File: config.mk
export PLATFORM = asap7
export DESIGN_NAME = mvau_act_feeder_flat
export DESIGN_NICKNAME = d
export VERILOG_FILES = /design/src/rtl/mvau_act_feeder_if.sv /design/src/rtl/mvau_act_feeder.sv /design/src/flat_wrapper.sv
export SDC_FILE = /design/constraint.sdc
export NUM_CORES = 1
export LEC_CHECK = 0
export BUFFER_PORTS_ARGS = -buffer_cell BUFx2_ASAP7_75t_R
export CAP_MARGIN = 20
export CORE_UTILIZATION = 53
export CORNER = BC
export CTS_CLUSTER_SIZE = 16
export DETAILED_ROUTE_END_ITERATION = 7
export HOLD_SLACK_MARGIN = 15.0
export PLACE_DENSITY = 0.78
export RECOVER_POWER = 100
export SLEW_MARGIN = 30
export SYNTH_ARGS = -nofsm -noshare
export SYNTH_HDL_FRONTEND = slang
export SYNTH_SLANG_ARGS = --single-unit
export TNS_END_PERCENT = 50
File: constraint.sdc
# times in ps, capacitances in fF
create_clock -name clk -period 150 [get_ports clk]
set_clock_uncertainty 20 [all_clocks]
set_input_delay 22.5 -clock clk [delete_from_list [all_inputs] [get_ports clk]]
set_output_delay 22.5 -clock clk [all_outputs]
set_load 5 [all_outputs]
File: src/rtl/mvau_act_feeder_if.sv
// rtl/mvau_act_feeder_if.sv - activation stream bundle between upstream source, feeder and MVAU
interface mvau_act_feeder_if #(
  parameter int TI = 8
);
  logic [TI-1:0] s_data;
  logic          s_valid;
  logic          s_ready;
  logic [TI-1:0] m_data;
  logic          m_valid;
  logic          busy;

  modport master (
    output s_data, s_valid,
    input  s_ready, m_data, m_valid, busy
  );

  modport slave (
    input  s_data, s_valid,
    output s_ready, m_data, m_valid, busy
  );
endinterface

File: src/rtl/mvau_act_feeder.sv
// rtl/mvau_act_feeder.sv - buffers one activation vector and replays it NF times into the MVAU
module mvau_act_feeder #(
  parameter int SIMD    = 2,
  parameter int TSrcI   = 4,
  parameter int MatrixW = 8,
  parameter int MatrixH = 4,
  parameter int PE      = 2
) (
  input  logic               clk,
  input  logic               rst,
  mvau_act_feeder_if.slave   bus
);
  localparam int TI    = SIMD * TSrcI;
  localparam int SF    = MatrixW / SIMD;
  localparam int NF    = MatrixH / PE;
  localparam int SF_BW = (SF > 1) ? $clog2(SF) : 1;
  localparam int NF_BW = (NF > 1) ? $clog2(NF) : 1;

  typedef enum logic {FILL, REPLAY} state_e;

  state_e            state_q, state_d;
  logic [SF_BW-1:0]  wcnt_q, wcnt_d;
  logic [NF_BW-1:0]  pcnt_q, pcnt_d;
  logic [TI-1:0]     m_data_q, m_data_d;
  logic              m_valid_q, m_valid_d;
  logic [TI-1:0]     vbuf_q [SF];
  logic              vbuf_we;
  logic              s_ready;
  logic              accept;
  logic              last_word;

  assign s_ready   = (state_q == FILL);
  assign accept    = bus.s_valid & s_ready;
  assign last_word = (wcnt_q == SF_BW'(SF - 1));

  always_comb begin
    state_d   = state_q;
    wcnt_d    = wcnt_q;
    pcnt_d    = pcnt_q;
    m_data_d  = m_data_q;
    m_valid_d = 1'b0;
    vbuf_we   = 1'b0;
    case (state_q)
      FILL: begin
        if (accept) begin
          vbuf_we   = 1'b1;
          m_data_d  = bus.s_data;
          m_valid_d = 1'b1;
          if (last_word) begin
            wcnt_d = '0;
            // With a single chunk there is nothing to replay; stay a plain register stage.
            if (NF > 1) begin
              pcnt_d  = NF_BW'(1);
              state_d = REPLAY;
            end
          end else begin
            wcnt_d = wcnt_q + SF_BW'(1);
          end
        end
      end
      REPLAY: begin
        m_data_d  = vbuf_q[wcnt_q];
        m_valid_d = 1'b1;
        if (last_word) begin
          wcnt_d = '0;
          if (pcnt_q == NF_BW'(NF - 1)) begin
            pcnt_d  = '0;
            state_d = FILL;
          end else begin
            pcnt_d = pcnt_q + NF_BW'(1);
          end
        end else begin
          wcnt_d = wcnt_q + SF_BW'(1);
        end
      end
      default: state_d = FILL;
    endcase
  end

  always_ff @(posedge clk or posedge rst) begin
    if (rst) begin
      state_q   <= FILL;
      wcnt_q    <= '0;
      pcnt_q    <= '0;
      m_data_q  <= '0;
      m_valid_q <= 1'b0;
    end else begin
      state_q   <= state_d;
      wcnt_q    <= wcnt_d;
      pcnt_q    <= pcnt_d;
      m_data_q  <= m_data_d;
      m_valid_q <= m_valid_d;
    end
  end

  // Vector storage carries no reset; it is only read after being fully written.
  always_ff @(posedge clk) begin
    if (vbuf_we) begin
      vbuf_q[wcnt_q] <= bus.s_data;
    end
  end

  assign bus.s_ready = s_ready;
  assign bus.m_data  = m_data_q;
  assign bus.m_valid = m_valid_q;
  assign bus.busy    = (state_q == REPLAY) | (wcnt_q != '0);
endmodule

File: src/flat_wrapper.sv
// flat-port wrapper written by rule: the top's interface ports become plain ports
module mvau_act_feeder_flat 
#(
  parameter int SIMD    = 2,
  parameter int TSrcI   = 4,
  parameter int MatrixW = 8,
  parameter int MatrixH = 4,
  parameter int PE      = 2
)
  (clk, rst, bus_s_data, bus_s_valid, bus_s_ready, bus_m_data, bus_m_valid, bus_busy);
  mvau_act_feeder_if #(.TI(8)) bus_i ();
  input  logic clk;
  input  logic rst;
  input wire logic [$bits(bus_i.s_data)-1:0] bus_s_data;
  input wire logic [$bits(bus_i.s_valid)-1:0] bus_s_valid;
  output wire logic [$bits(bus_i.s_ready)-1:0] bus_s_ready;
  output wire logic [$bits(bus_i.m_data)-1:0] bus_m_data;
  output wire logic [$bits(bus_i.m_valid)-1:0] bus_m_valid;
  output wire logic [$bits(bus_i.busy)-1:0] bus_busy;
  assign bus_i.s_data = bus_s_data;
  assign bus_i.s_valid = bus_s_valid;
  assign bus_s_ready = bus_i.s_ready;
  assign bus_m_data = bus_i.m_data;
  assign bus_m_valid = bus_i.m_valid;
  assign bus_busy = bus_i.busy;
  mvau_act_feeder #(.SIMD(SIMD), .TSrcI(TSrcI), .MatrixW(MatrixW), .MatrixH(MatrixH), .PE(PE)) u_core (.clk(clk), .rst(rst), .bus(bus_i));
endmodule
# Yosys cells after proc, flatten, opt, wreduce, memory -nomap -nowiden
# Memories as Yosys holds them, arrays and structs flattened.
# Index checks and enable logic that the tools add are counted.
# Widths: inputs -> output; s select.
dict set report totals {
  regBits 13
  ramBits 32
  mem_count 1
}
dict set report op_classes {
  n_addsub 2
  n_eq_ne 4
  n_mux 20
  bitwise_logic 3
  reduce_logical 2
}
# memory words word_bits rd rd_clocked_by_memory_dff write_ports line
set memory_table {}
lappend memory_table {u_core.vbuf_q 4 8 1 0 1 mvau_act_feeder.sv:26} ;# logic [TI-1:0] vbuf_q [SF];
# operator count
set ops {}
lappend ops {{$pmux 8 s2} 1}
lappend ops {{$mux 1} 12}
lappend ops {{$mux 8} 1}
lappend ops {{$ne 2x2->1 const B} 3}
lappend ops {{$pmux 1 s2} 3}
lappend ops {{$mux 2} 2}
lappend ops {{$pmux 2 s2} 1}
lappend ops {{$reduce_and 3->1} 1}
lappend ops {{$add 2x1->2 const B} 1}
lappend ops {{$eq 2x2->1 const B} 1}
lappend ops {{$reduce_bool 2->1} 1}
lappend ops {{$add 1x1->1 const B} 1}
lappend ops {{$and 1x1->1} 1}
lappend ops {{$not 1->1} 1}
lappend ops {{$or 1x1->1} 1}

# Logic depth before layout (Yosys ltp)
# Gate-level depths: netlist of the first run.
dict set report logic_depth {
  word_depth 6
  ltp_mapped 6
  depth_no_buf 3
}

# Least setup slack after synthesis of the first run
# No wires, ideal clock.
dict set report synth_path {
  path_kind {register -> register}
  startpoint {register u_core.state_q}
  endpoint {memory u_core.vbuf_q[1][0]}
  arrival_ps 150.3
  setup_slack_ps -35.5
  path_stages_with_launch 5
  n_path_buf 1
  synth_period_minus_slack_ps 185.5
  path_cell_list {DFFASRHQNx1 -> BUFx2 -> AND2x2 -> AND4x1 -> AO21x1}
}
dict set report synth_between {
  elab_chain_cells 6
}
# element line
set synth_rtl {}
lappend synth_rtl {{from (decl)} mvau_act_feeder.sv:21} ;# state_e state_q, state_d;
lappend synth_rtl {{from (signal assigned)} mvau_act_feeder.sv:88} ;# state_q <= state_d;
lappend synth_rtl {{$not 1->1} --}
lappend synth_rtl {{$and 1x1->1} mvau_act_feeder.sv:33} ;# assign accept = bus.s_valid & s_ready;
lappend synth_rtl {{$mux 1} mvau_act_feeder.sv:45} ;# if (accept) begin
lappend synth_rtl {{$mux 1 *} mvau_act_feeder.sv:43} ;# case (state_q)
lappend synth_rtl {{$mux 1 *} mvau_act_feeder.sv:98} ;# if (vbuf_we) begin
lappend synth_rtl {{$mux 1 (not written as such) *} mvau_act_feeder.sv:99} ;# vbuf_q[wcnt_q] <= bus.s_data;
lappend synth_rtl {{to (decl)} mvau_act_feeder.sv:26}
# Mark *: on every way between the ends. The rest lies on a longest branch, timed or not.

# Final worst setup path of the first run
dict set report layout_path {
  startpoint {register u_core.state_q}
  endpoint {output bus_busy}
}
dict set report layout_between {
  elab_chain_cells 1
}
# element line
set layout_rtl {}
lappend layout_rtl {{$or 1x1->1} mvau_act_feeder.sv:106} ;# assign bus.busy = (state_q == REPLAY) | (wcnt_q != '0);
lappend layout_rtl {{to (decl)} flat_wrapper.sv:19} ;# output wire logic [$bits(bus_i.busy)-1:0] bus_busy;
# Every way passes these cells.

==> tab_implementation.tex, run 1 <==
\begin{tabular}{lr}
\hline
Metric & Value \\
\hline
\multicolumn{2}{l}{\textbf{GRT}} \\
Aggregate global routing overflow & 0 \\
Via count of the first global-routing pass & about 2500 \\
Largest net degree at the start of global routing & 15 \\
Aggregate global-route resource usage & about a tenth \\
First-pass GRT wire length & about 1200 um \\
\multicolumn{2}{l}{\textbf{Synth}} \\
Most area-hungry cell type in the Yosys netlist & DFFHQNx1 \\
Count of state elements after synthesis & 45 \\
Fraction of synthesis flops using an asynchronous set or reset pin & about 29\% \\
Synth Flop Type & DFFHQNx1 \\
Cell with the most instances after synthesis & AO21x1 \\
Most numerous cell types in the synthesized netlist & AO21x1, INVx1, DFFHQNx1, NOR2x1, AND4x1 \\
Mapped Cells & roughly 240 \\
Per-instance average area after synthesis & 0.132 um2 \\
Number of library cell types mapped by synthesis & 24 \\
Yosys warning total & 1 \\
Post-synthesis cell area & between 30 and 40 um2 \\
Share of the synthesized area in the top cell type & a little under 30\% \\
Synth area leaders & DFFHQNx1, DFFASRHQNx1, AO21x1 \\
Register area share after synthesis & 45.3\% \\
\multicolumn{2}{l}{\textbf{Critical path}} \\
Kind of end point of the critical path & output pin \\
Crit Path Max Fanout & 2 \\
CP Data Required Time & between 100 and 150 ps \\
Library cell contributing the largest single delay on the critical path & DFFASRHQNx1 \\
Chain of cells forming the critical path & BUFx3, AND2x4, NAND2x2, BUFx6f \\
Setup Crit Path Kind & reg -> out \\
Data arrival time of the critical path & about 150 ps \\
Kind of start point of the critical path & flip-flop \\
Slowest stage delay, CP & roughly 48 ps \\
\multicolumn{2}{l}{\textbf{Pwr}} \\
Static power due to leakage & 25.9 nW \\
Net switching power & about 1.1 mW \\
Cell-internal power & slightly above 2 mW \\
Pwr Density & about 70000 nW/um2 \\
Peak VDD IR & about 0.015 V \\
Clock power frac & between 10 and 15\% \\
Share of total power in sequential cells & a little under a third \\
Net Sw Frac & a little over a third \\
Comb power frac & 56.7\% \\
\multicolumn{2}{l}{\textbf{Hold path}} \\
Path category of the worst min-delay check & in -> reg \\
\multicolumn{2}{l}{\textbf{Floorplanning}} \\
Initial standard-cell utilization of the core & a little over half \\
Die area & 94.3 um2 \\
Cell row count & 28 \\
Die Span X & roughly 9.7 um \\
Core area & between 50 and 60 um2 \\
Number of ports placed on the die boundary & 22 \\
Die extent in y & approximately 10 um \\
\multicolumn{2}{l}{\textbf{STA}} \\
Worst max-slew margin expressed relative to the limit & between 80\% and 90\% \\
Final setup slack of the worst path & -37.6 ps \\
Max Clock Freq & between 5000 and 6000 MHz \\
Post-layout min period & approximately 190 ps \\
Setup Viol. Count Final & 56 \\
Setup repair after global routing missed its margin & yes \\
Least-Margin Pin Slew & roughly 47 ps \\
Slew Viols, Final & 0 \\
Final clock period utilization by the worst path & 125\% \\
Count of final hold-check violations & 0 \\
\multicolumn{2}{l}{\textbf{Drt}} \\
DRT iter0 DRCs & between 60 and 70 \\
First-pass iteration count of the detailed router & 4 \\
Detailed Route WL & a little under 800 um \\
WL per Instance & between 1.5 and 2 um \\
Post-route DRC & 0 \\
Routed Antenna Nets & 0 \\
Vias & $\sim$2700 \\
Post-detailed-route via-to-cell ratio & approximately 6.7 \\
\multicolumn{2}{l}{\textbf{Run}} \\
Max Cap Violations & 0 \\
\multicolumn{2}{l}{\textbf{Clock network}} \\
CTS H-tree lvls & 2 \\
Maximum buffer depth of the clock tree & 2 \\
Clk slew on worst S/H paths & about 31 ps \\
Cell at the root of the clock tree & BUFx2 \\
Number of sinks handled by clock tree synthesis & 45 \\
TritonCTS clock tree & built \\
Inserted Clock Buffers & 5 \\
Skew-Pair Late Insertion Delay & $\sim$42 ps \\
\multicolumn{2}{l}{\textbf{Placement}} \\
Number of buffers added on ports & 21 \\
HPWL Detailed & roughly 440 um \\
Worst-case setup slack after placement & -19.3 ps \\
Final weighted congestion in routability-driven placement & $\sim$0.52 \\
\multicolumn{2}{l}{\textbf{Status}} \\
Failing checks & negative setup slack \\
Status & complete, but fails checks \\
\multicolumn{2}{l}{\textbf{Finish}} \\
Filler instances & $\sim$260 \\
Synth-to-layout area growth & 40.8\% \\
Final standard cell utilization of the core & between 70 and 80\% \\
ANT cells & 0 \\
Share of cells above drive strength 1 & between 40\% and 50\% \\
Net count, final & approximately 350 \\
\hline
\end{tabular}
==> worst max-delay path, delay by kind of cell, from the launching register on <==
| family | cells | cell delay, ps |
|---|---|---|
| AND/OR/NAND/NOR | 2 | 23 |
| flip-flops | 1 | 48 |
| buffers and inverters | 2 | 31 |
==> worst paths after layout <==
| kind | from | end | slack (ps) | depth (start not counted) |
|---|---|---|---|---|
| worst max-delay path | u_core.state_q | bus_busy | -38 | 4 |
| worst min-delay path | bus_s_data[5] | u_core.vbuf_q[0][5] | 17 | 5 |
| worst max register to register | u_core.wcnt_q[0] | u_core.bus.m_data[3] | -29 | 6 |
| worst min register to register | u_core.vbuf_q[1][1] | u_core.vbuf_q[1][1] | 18 | 1 |
| max in group asynchronous | rst | u_core.pcnt_q | 67 | 7 |
| min in group asynchronous | rst | u_core.bus.m_data[4] | 26 | 7 |
==> cells by family after synthesis <==
logic type	Yosys count	synth area share, %
DFF	45	45.3
xor gates and xnor gates	2	1.02
and+or+nand+nor	69	20.9
buffers and inverters	54	10.8
AOI/OAI and AO/OA	68	21.9
other	1	0.139
==> placed cells by master (no fill, tap or decap), types with 8 or more instances in the layout <==
cell         count
AND2x2           9
AND4x1          17
OA21x2           9
AO222x2          8
BUFx6f          18
BUFx3           31
INVx1           34
BUFx2           52
DFFHQNx1        32
AO21x1          46
TIEHIx1         13
DFFASRHQNx1     13
NOR2x1          12
==> power groups by stage <==
| stage | combinational, mW | clock [mW] | sequential, mW |
|---|---|---|---|
| after CTS | 1.71 | 0.382 | 0.948 |
| after global routing | 1.81 | 0.392 | 0.970 |
| final | 1.76 | 0.384 | 0.960 |
| after floorplan | 1.08 | 0 | 0.971 |
| after global placement | 1.30 | 0 | 0.979 |
| after detailed placement | 1.31 | 0 | 0.982 |
==> metrics by stage <==
step	instances	instance area, um2	power (mW)	hold WS [ps]	setup TNS (ps)
6_report	399	44.4	3.10	16.8	-1024
5_1_grt	399	44.4	3.17	15.6	-1134
4_1_cts	397	43.9	3.04	15.2	-850
3_5_place_dp	335	36.1	2.29	16.8	-641
3_3_place_gp	335	36.1	2.28	15.7	-579
2_1_floorplan	251	32.2	2.05	5.05	-916
==> cell type report <==
| cell class | count | area [um2] | share of cell area, % |
|---|---|---|---|
| multi-input cells | 139 | 15.2 | 34.3 |
| clock buffers | 8 | 1.27 | 2.86 |
| tie cells | 13 | 0.569 | 1.28 |
| well taps | 56 | 1.63 | 3.68 |
| flip-flops and latches | 45 | 14.3 | 32.1 |
| inverters | 38 | 1.74 | 3.91 |
| repair buffers | 100 | 9.67 | 21.8 |
==> sequential cells by signal (all words and copies together) (netlist names) <==
signal,count
u_core.bus.m_data,8
u_core.vbuf_q,32
u_core.wcnt_q,2
u_core.pcnt_q,1
u_core.state_q,1
u_core.bus.m_valid,1
==> layer usage <==
layer	vias to the layer above	global-route usage (%)	routed length, um
M7	-	0	0
M6	0	0	0
M5	0	2.02	13
M4	20	2.78	90
M3	207	22.9	423
M2	1441	21.1	263
M1	1012	-	-
==> timing repair <==
| action | CTS | global route |
|---|---|---|
| setup endpoints to repair | 55 | 56 |
| setup buffers | 16 | 2 |
| endpoints found under the hold margin | 54 | 1 |
| gates cloned | 3 | 0 |
| pin swaps | 14 | 6 |
| gates resized for setup | 49 | 9 |
| hold buffers | 35 | 1 |
Note: power is estimated with default switching activity, not from simulation.
==> run 2: changes to the inputs <==
--- a/config.mk
+++ b/config.mk
@@ -7,12 +7,12 @@
 export LEC_CHECK = 0
 export BUFFER_PORTS_ARGS = -buffer_cell BUFx2_ASAP7_75t_R
 export CAP_MARGIN = 20
-export CORE_UTILIZATION = 53
+export CORE_UTILIZATION = 50
 export CORNER = BC
 export CTS_CLUSTER_SIZE = 16
 export DETAILED_ROUTE_END_ITERATION = 7
 export HOLD_SLACK_MARGIN = 15.0
-export PLACE_DENSITY = 0.78
+export PLACE_DENSITY = 0.74
 export RECOVER_POWER = 100
 export SLEW_MARGIN = 30
 export SYNTH_ARGS = -nofsm -noshare
==> run 2 against run 1 <==
The run still ends with negative setup slack unresolved. Critical path depth shrank 1. Wire length shrank 9.3%. Fmax shrank 0.39%. Core utilization fell by 9.0 points. Global-route usage down 0.86 points. Clock-buffer cell count stayed put. Via count shrank 5.4%. Die area is 4.8% higher. Cell count shrank 1.8%. Final area is 6.1% lower. Non-clock buffer count down 9. Largest cell class is now flip-flops and latches.
==> tab_implementation.tex, run 2 (same netlist as run 1, synthesis figures left out) <==
\begin{tabular}{lr}
\hline
Metric & Value \\
\hline
\multicolumn{2}{l}{\textbf{STA}} \\
Count of final hold-check violations & 0 \\
Setup Viol. Count Final & between 50 and 60 \\
Slew Viols, Final & 0 \\
Final clock period utilization by the worst path & 126\% \\
Least-Margin Pin Slew & approximately 46 ps \\
Final Hold Slack & about 16 ps \\
Setup total negative slack & -1078 ps \\
Max Clock Freq & about 5300 MHz \\
Final setup slack of the worst path & -38.4 ps \\
Setup repair after global routing missed its margin & yes \\
Post-layout min period & around 190 ps \\
Worst max-slew margin expressed relative to the limit & 85.5\% \\
\multicolumn{2}{l}{\textbf{Pwr}} \\
Static power due to leakage & between 20 and 25 nW \\
Pwr Density & 66500 nW/um2 \\
Share of total power in sequential cells & about 35\% \\
Comb power frac & approximately 58\% \\
Net switching power & just over 1 mW \\
Cell-internal power & about 1.8 mW \\
Net Sw Frac & between 30 and 40\% \\
Overall power of the completed layout & about 2.8 mW \\
Clock power frac & roughly 7.7\% \\
Peak VDD IR & about 0.016 V \\
\multicolumn{2}{l}{\textbf{Placement}} \\
Final weighted congestion in routability-driven placement & around 0.55 \\
Inst Count DP & 340 \\
HPWL Detailed & approximately 440 um \\
Number of buffers added on ports & 21 \\
\multicolumn{2}{l}{\textbf{Critical path}} \\
CP Data Required Time & between 100 and 150 ps \\
Data arrival time of the critical path & roughly 150 ps \\
Kind of end point of the critical path & output pin \\
Setup Crit Path Kind & reg -> out \\
Kind of start point of the critical path & flip-flop \\
Crit Path Max Fanout & 4 \\
\multicolumn{2}{l}{\textbf{Drt}} \\
Routed M2 length & approximately 250 um \\
DRT iter0 DRCs & 73 \\
First-pass iteration count of the detailed router & 3 \\
WL per Instance & between 1.5 and 2 um \\
Post-route DRC & 0 \\
Detail Route M4 WL & about 70 um \\
Vias & between 2000 and 3000 \\
Detailed Route WL & about 720 um \\
Post-detailed-route via-to-cell ratio & roughly 6.5 \\
Wire length on M3 & 381 um \\
Routed Antenna Nets & 0 \\
\multicolumn{2}{l}{\textbf{Clock network}} \\
Number of sinks handled by clock tree synthesis & 45 \\
Cell at the root of the clock tree & BUFx2 \\
Inserted Clock Buffers & 5 \\
Maximum buffer depth of the clock tree & 2 \\
Skew-Pair Late Insertion Delay & about 40 ps \\
TritonCTS clock tree & built \\
Clk slew on worst S/H paths & a little under 30 ps \\
CTS H-tree lvls & 2 \\
\multicolumn{2}{l}{\textbf{Finish}} \\
Synth-to-layout area growth & 32.3\% \\
Max reg flops & 32 \\
Net count, final & roughly 340 \\
Area occupied by registers & around 14 um2 \\
Final standard cell utilization of the core & between 60\% and 70\% \\
Leading cell type in the layout, fill and taps excluded & BUFx2 \\
Non-filler instance count after layout & between 300 and 400 \\
Most flop-heavy register & u\_core.vbuf\_q \\
Filler instances & a little over 300 \\
Share of cells above drive strength 1 & 43.1\% \\
Combined area of the multi-input logic cells & about 14 um2 \\
ANT cells & 0 \\
Most frequent cells in the layout & BUFx2, AO21x1, INVx1, BUFx3, DFFHQNx1 \\
\multicolumn{2}{l}{\textbf{Floorplanning}} \\
Die area & 98.8 um2 \\
Core area & between 60 and 70 um2 \\
Number of ports placed on the die boundary & 22 \\
Die Span X & $\sim$9.9 um \\
Cell row count & 29 \\
Initial standard-cell utilization of the core & 51.0\% \\
Die extent in y & 9.94 um \\
\multicolumn{2}{l}{\textbf{Status}} \\
Status & complete, but fails checks \\
Failing checks & negative setup slack \\
\multicolumn{2}{l}{\textbf{GRT}} \\
Aggregate global-route resource usage & a little under a tenth \\
Via count of the first global-routing pass & between 2000 and 2500 \\
Largest net degree at the start of global routing & 18 \\
Aggregate global routing overflow & 0 \\
First-pass GRT wire length & 1150 um \\
\multicolumn{2}{l}{\textbf{Run}} \\
Max Cap Violations & 0 \\
\multicolumn{2}{l}{\textbf{Hold path}} \\
Path category of the worst min-delay check & in -> reg \\
\hline
\end{tabular}
-- run 2: cell types whose count changed in the layout (fill, tap and decap cells not counted), moves of 2 or more --
| cell | change |
|---|---|
| AND5x1 | +4 |
| AND5x2 | -4 |
| BUFx12 | -2 |
| BUFx3 | +3 |
| BUFx6f | -9 |
| NOR2x1 | +4 |
| NOR2x2 | -4 |
-- run 2: worst max-delay path, stage by stage (launching register included) --
cell and delay, ps:
DFFASRHQNx1 58, AND2x4 22, NAND2x1 7, BUFx3 17
-- run 2: path summary, 6_finish.rpt --
| check | slack (ps) | cells after the start | end | from |
|---|---|---|---|---|
| max | -38 | 3 | bus_busy | u_core.wcnt_q[1] |
| min | 16 | 5 | u_core.vbuf_q[0][3] | bus_s_data[3] |
| max reg2reg | -29 | 6 | u_core.bus.m_data[1] | u_core.wcnt_q[0] |
| min reg2reg | 17 | 1 | u_core.vbuf_q[1][1] | u_core.vbuf_q[1][1] |
| max in group asynchronous | 77 | 6 | u_core.bus.m_data[7] | rst |
| min in group asynchronous | 17 | 6 | u_core.bus.m_data[0] | rst |
-- run 2: final cells by class --
cell class	instances	area share (%)
clock buffer	8	1.40
inverter	38	4.27
multi-input combinational	139	34.2
sequential	45	34.2
tap	58	4.06
tie	13	1.36
timing repair buffer	91	20.5
-- run 2: stage by stage --
stage | worst slack (ps) | area [um2]
after floorplan | -25.1 | 32.2
after global placement | -22.1 | 36.3
after detailed placement | -24.9 | 36.3
after CTS | -38.1 | 41.4
after global routing | -41.5 | 41.7
final | -38.4 | 41.7
-- run 2: what timing repair did --
item	4_1_cts	5_1_grt
hold buffers	33	0
hold endpoints to repair	53	0
gates resized for setup	39	2
pin swaps	12	11
setup endpoints to repair	56	56
setup buffers	7	3
cloned	2	0
-- run 2: power groups by stage --
stage | Sequential [mW] | Combinational, mW | Clock (mW)
6_report | 0.957 | 1.60 | 0.212
5_1_grt | 0.968 | 1.66 | 0.225
4_1_cts | 0.955 | 1.57 | 0.213
3_5_place_dp | 0.980 | 1.30 | 0
3_3_place_gp | 0.977 | 1.29 | 0
2_1_floorplan | 0.971 | 1.08 | 0
-- run 2: per-layer routing --
| layer | part of all wire (%) | vias to the layer above | global-route usage, % |
|---|---|---|---|
| M5 | 1.4 | 0 | 2.11 |
| M6 | 0 | 0 | 0 |
| M3 | 53 | 146 | 20.5 |
| M4 | 10 | 12 | 2.40 |
| M2 | 35 | 1382 | 19.9 |
| M7 | 0 | - | 0 |
| M1 | - | 994 | - |
==> run 3: changes to the inputs <==
--- a/config.mk
+++ b/config.mk
@@ -14,6 +14,7 @@
 export HOLD_SLACK_MARGIN = 15.0
 export PLACE_DENSITY = 0.74
 export RECOVER_POWER = 100
+export SKIP_CTS_REPAIR_TIMING = 1
 export SLEW_MARGIN = 30
 export SYNTH_ARGS = -nofsm -noshare
 export SYNTH_HDL_FRONTEND = slang
==> run 3 against run 2 <==
The flow still finishes with violations (negative setup slack). Via count shrank 1.3%. Die area is the same. First-iteration DRC count shrank 34%. Core utilization shrank 2.1 points. Global-route usage shrank 1.3 points. Cell count shrank 0.26%. Largest cell class unchanged.
==> tab_implementation.tex, run 3 (same netlist as run 1, synthesis figures left out) <==
\begin{tabular}{lr}
\hline
Metric & Value \\
\hline
\multicolumn{2}{l}{\textbf{Drt}} \\
Vias & between 2000 and 3000 \\
First-pass iteration count of the detailed router & 4 \\
Detailed Route WL & 674 um \\
Post-detailed-route via-to-cell ratio & about 6.4 \\
DRT iter0 DRCs & between 40 and 50 \\
Post-route DRC & 0 \\
WL per Instance & 1.72 um \\
Routed Antenna Nets & 0 \\
\multicolumn{2}{l}{\textbf{Finish}} \\
Net count, final & 343 \\
ANT cells & 0 \\
Combined area of the multi-input logic cells & about 14 um2 \\
Leading cell type in the layout, fill and taps excluded & BUFx2 \\
Final standard cell utilization of the core & between 60\% and 70\% \\
Most frequent cells in the layout & BUFx2, AO21x1, BUFx3 \\
Max reg flops & 32 \\
Share of cells above drive strength 1 & a little over two fifths \\
Filler instances & about 320 \\
Non-filler instance count after layout & 391 \\
Area occupied by registers & 14.3 um2 \\
Synth-to-layout area growth & 28.2\% \\
Most flop-heavy register & u\_core.vbuf\_q \\
\multicolumn{2}{l}{\textbf{STA}} \\
Final Hold Slack & between 15 and 20 ps \\
Setup Viol. Count Final & between 50 and 60 \\
Setup repair after global routing missed its margin & yes \\
Least-Margin Pin Slew & 50.9 ps \\
Worst max-slew margin expressed relative to the limit & approximately 84\% \\
Count of final hold-check violations & 0 \\
Post-layout min period & 198 ps \\
Final clock period utilization by the worst path & 132\% \\
Setup total negative slack & -1199 ps \\
Final setup slack of the worst path & -47.8 ps \\
Max Clock Freq & around 5100 MHz \\
Slew Viols, Final & 0 \\
\multicolumn{2}{l}{\textbf{Pwr}} \\
Peak VDD IR & $\sim$0.014 V \\
Overall power of the completed layout & around 2.6 mW \\
Static power due to leakage & about 22 nW \\
Pwr Density & about 65000 nW/um2 \\
\multicolumn{2}{l}{\textbf{Critical path}} \\
Reg-to-reg slack, setup & -38 ps \\
Data arrival time of the critical path & 155 ps \\
Setup Crit Path Kind & reg -> out \\
Kind of end point of the critical path & output pin \\
Kind of start point of the critical path & flip-flop \\
CP Data Required Time & 108 ps \\
Crit Path Max Fanout & 7 \\
\multicolumn{2}{l}{\textbf{Floorplanning}} \\
Number of ports placed on the die boundary & 22 \\
Initial standard-cell utilization of the core & between 50\% and 60\% \\
Core area & between 60 and 70 um2 \\
Cell row count & 29 \\
Die extent in y & 9.94 um \\
Die area & 98.8 um2 \\
Die Span X & about 10 um \\
\multicolumn{2}{l}{\textbf{Placement}} \\
Inst Count DP & 340 \\
Number of buffers added on ports & 21 \\
HPWL Detailed & between 400 and 500 um \\
Final weighted congestion in routability-driven placement & roughly 0.55 \\
\multicolumn{2}{l}{\textbf{Status}} \\
Status & complete, but fails checks \\
Failing checks & negative setup slack \\
\multicolumn{2}{l}{\textbf{Clock network}} \\
TritonCTS clock tree & built \\
Inserted Clock Buffers & 5 \\
Cell at the root of the clock tree & BUFx2 \\
Clk slew on worst S/H paths & slightly below 30 ps \\
CTS H-tree lvls & 2 \\
Number of sinks handled by clock tree synthesis & 45 \\
Maximum buffer depth of the clock tree & 2 \\
Skew-Pair Late Insertion Delay & roughly 40 ps \\
\multicolumn{2}{l}{\textbf{GRT}} \\
M3 global-route usage & $\sim$17\% \\
First-pass GRT wire length & 994 um \\
M4 Resource Use GR & under 10\% \\
M2 demand-to-capacity share in global routing & between 10\% and 20\% \\
Via count of the first global-routing pass & between 2000 and 2500 \\
Largest net degree at the start of global routing & 25 \\
Aggregate global routing overflow & 0 \\
Aggregate global-route resource usage & 8.02\% \\
Busiest layer in global routing & M2 \\
\multicolumn{2}{l}{\textbf{Hold path}} \\
Path category of the worst min-delay check & in -> reg \\
\multicolumn{2}{l}{\textbf{Run}} \\
Max Cap Violations & 0 \\
\hline
\end{tabular}
==> run 3: power by group <==
group	internal, mW	total [mW]	switching, mW
Sequential	0.834	0.959	0.125
Combinational	0.746	1.44	0.695
Clock	0.0707	0.212	0.142
==> run 3: area by class of cell <==
cell class,instances,share of cell area (%)
sequential,45,35.3
multi-input combinational,139,34.7
timing repair buffer,90,18.7
inverter,38,4.26
tap,58,4.19
clock buffer,8,1.44
tie,13,1.41
==> run 3: metrics by stage <==
stage               cell area, um2  worst slack, ps
floorplan                     32.2            -25.1
CTS                           36.8            -57.6
finish                        40.4            -47.8
global placement              36.3            -22.1
detailed placement            36.3            -24.9
global route                  40.4            -52.7
==> run 3: path summary, 6_finish.rpt <==
path	from	to	depth (start not counted)
min reg2reg	u_core.vbuf_q[1][1]	u_core.vbuf_q[1][1]	1
min	bus_s_data[3]	u_core.vbuf_q[0][3]	5
max in group asynchronous	rst	u_core.bus.m_data[6]	7
min in group asynchronous	rst	u_core.bus.m_valid	7
max	u_core.state_q	bus_busy	4
max reg2reg	u_core.wcnt_q[0]	u_core.vbuf_q[1][1]	4
==> run 3: critical path, cell delays in order, from the launching register on <==
cell and delay, ps:
DFFASRHQNx1 51, BUFx3 18, AND2x4 17, NAND2x1 9
BUFx3 17
==> run 3: metal layers <==
metal  vias up  part of all wire (%)  wire, um
M1         992                     -         -
M2        1336                    36       241
M3         160                    53       356
M4          12                   9.6        65
M5           0                   1.5        10
M6           0                     0         0
M7           -                     0         0
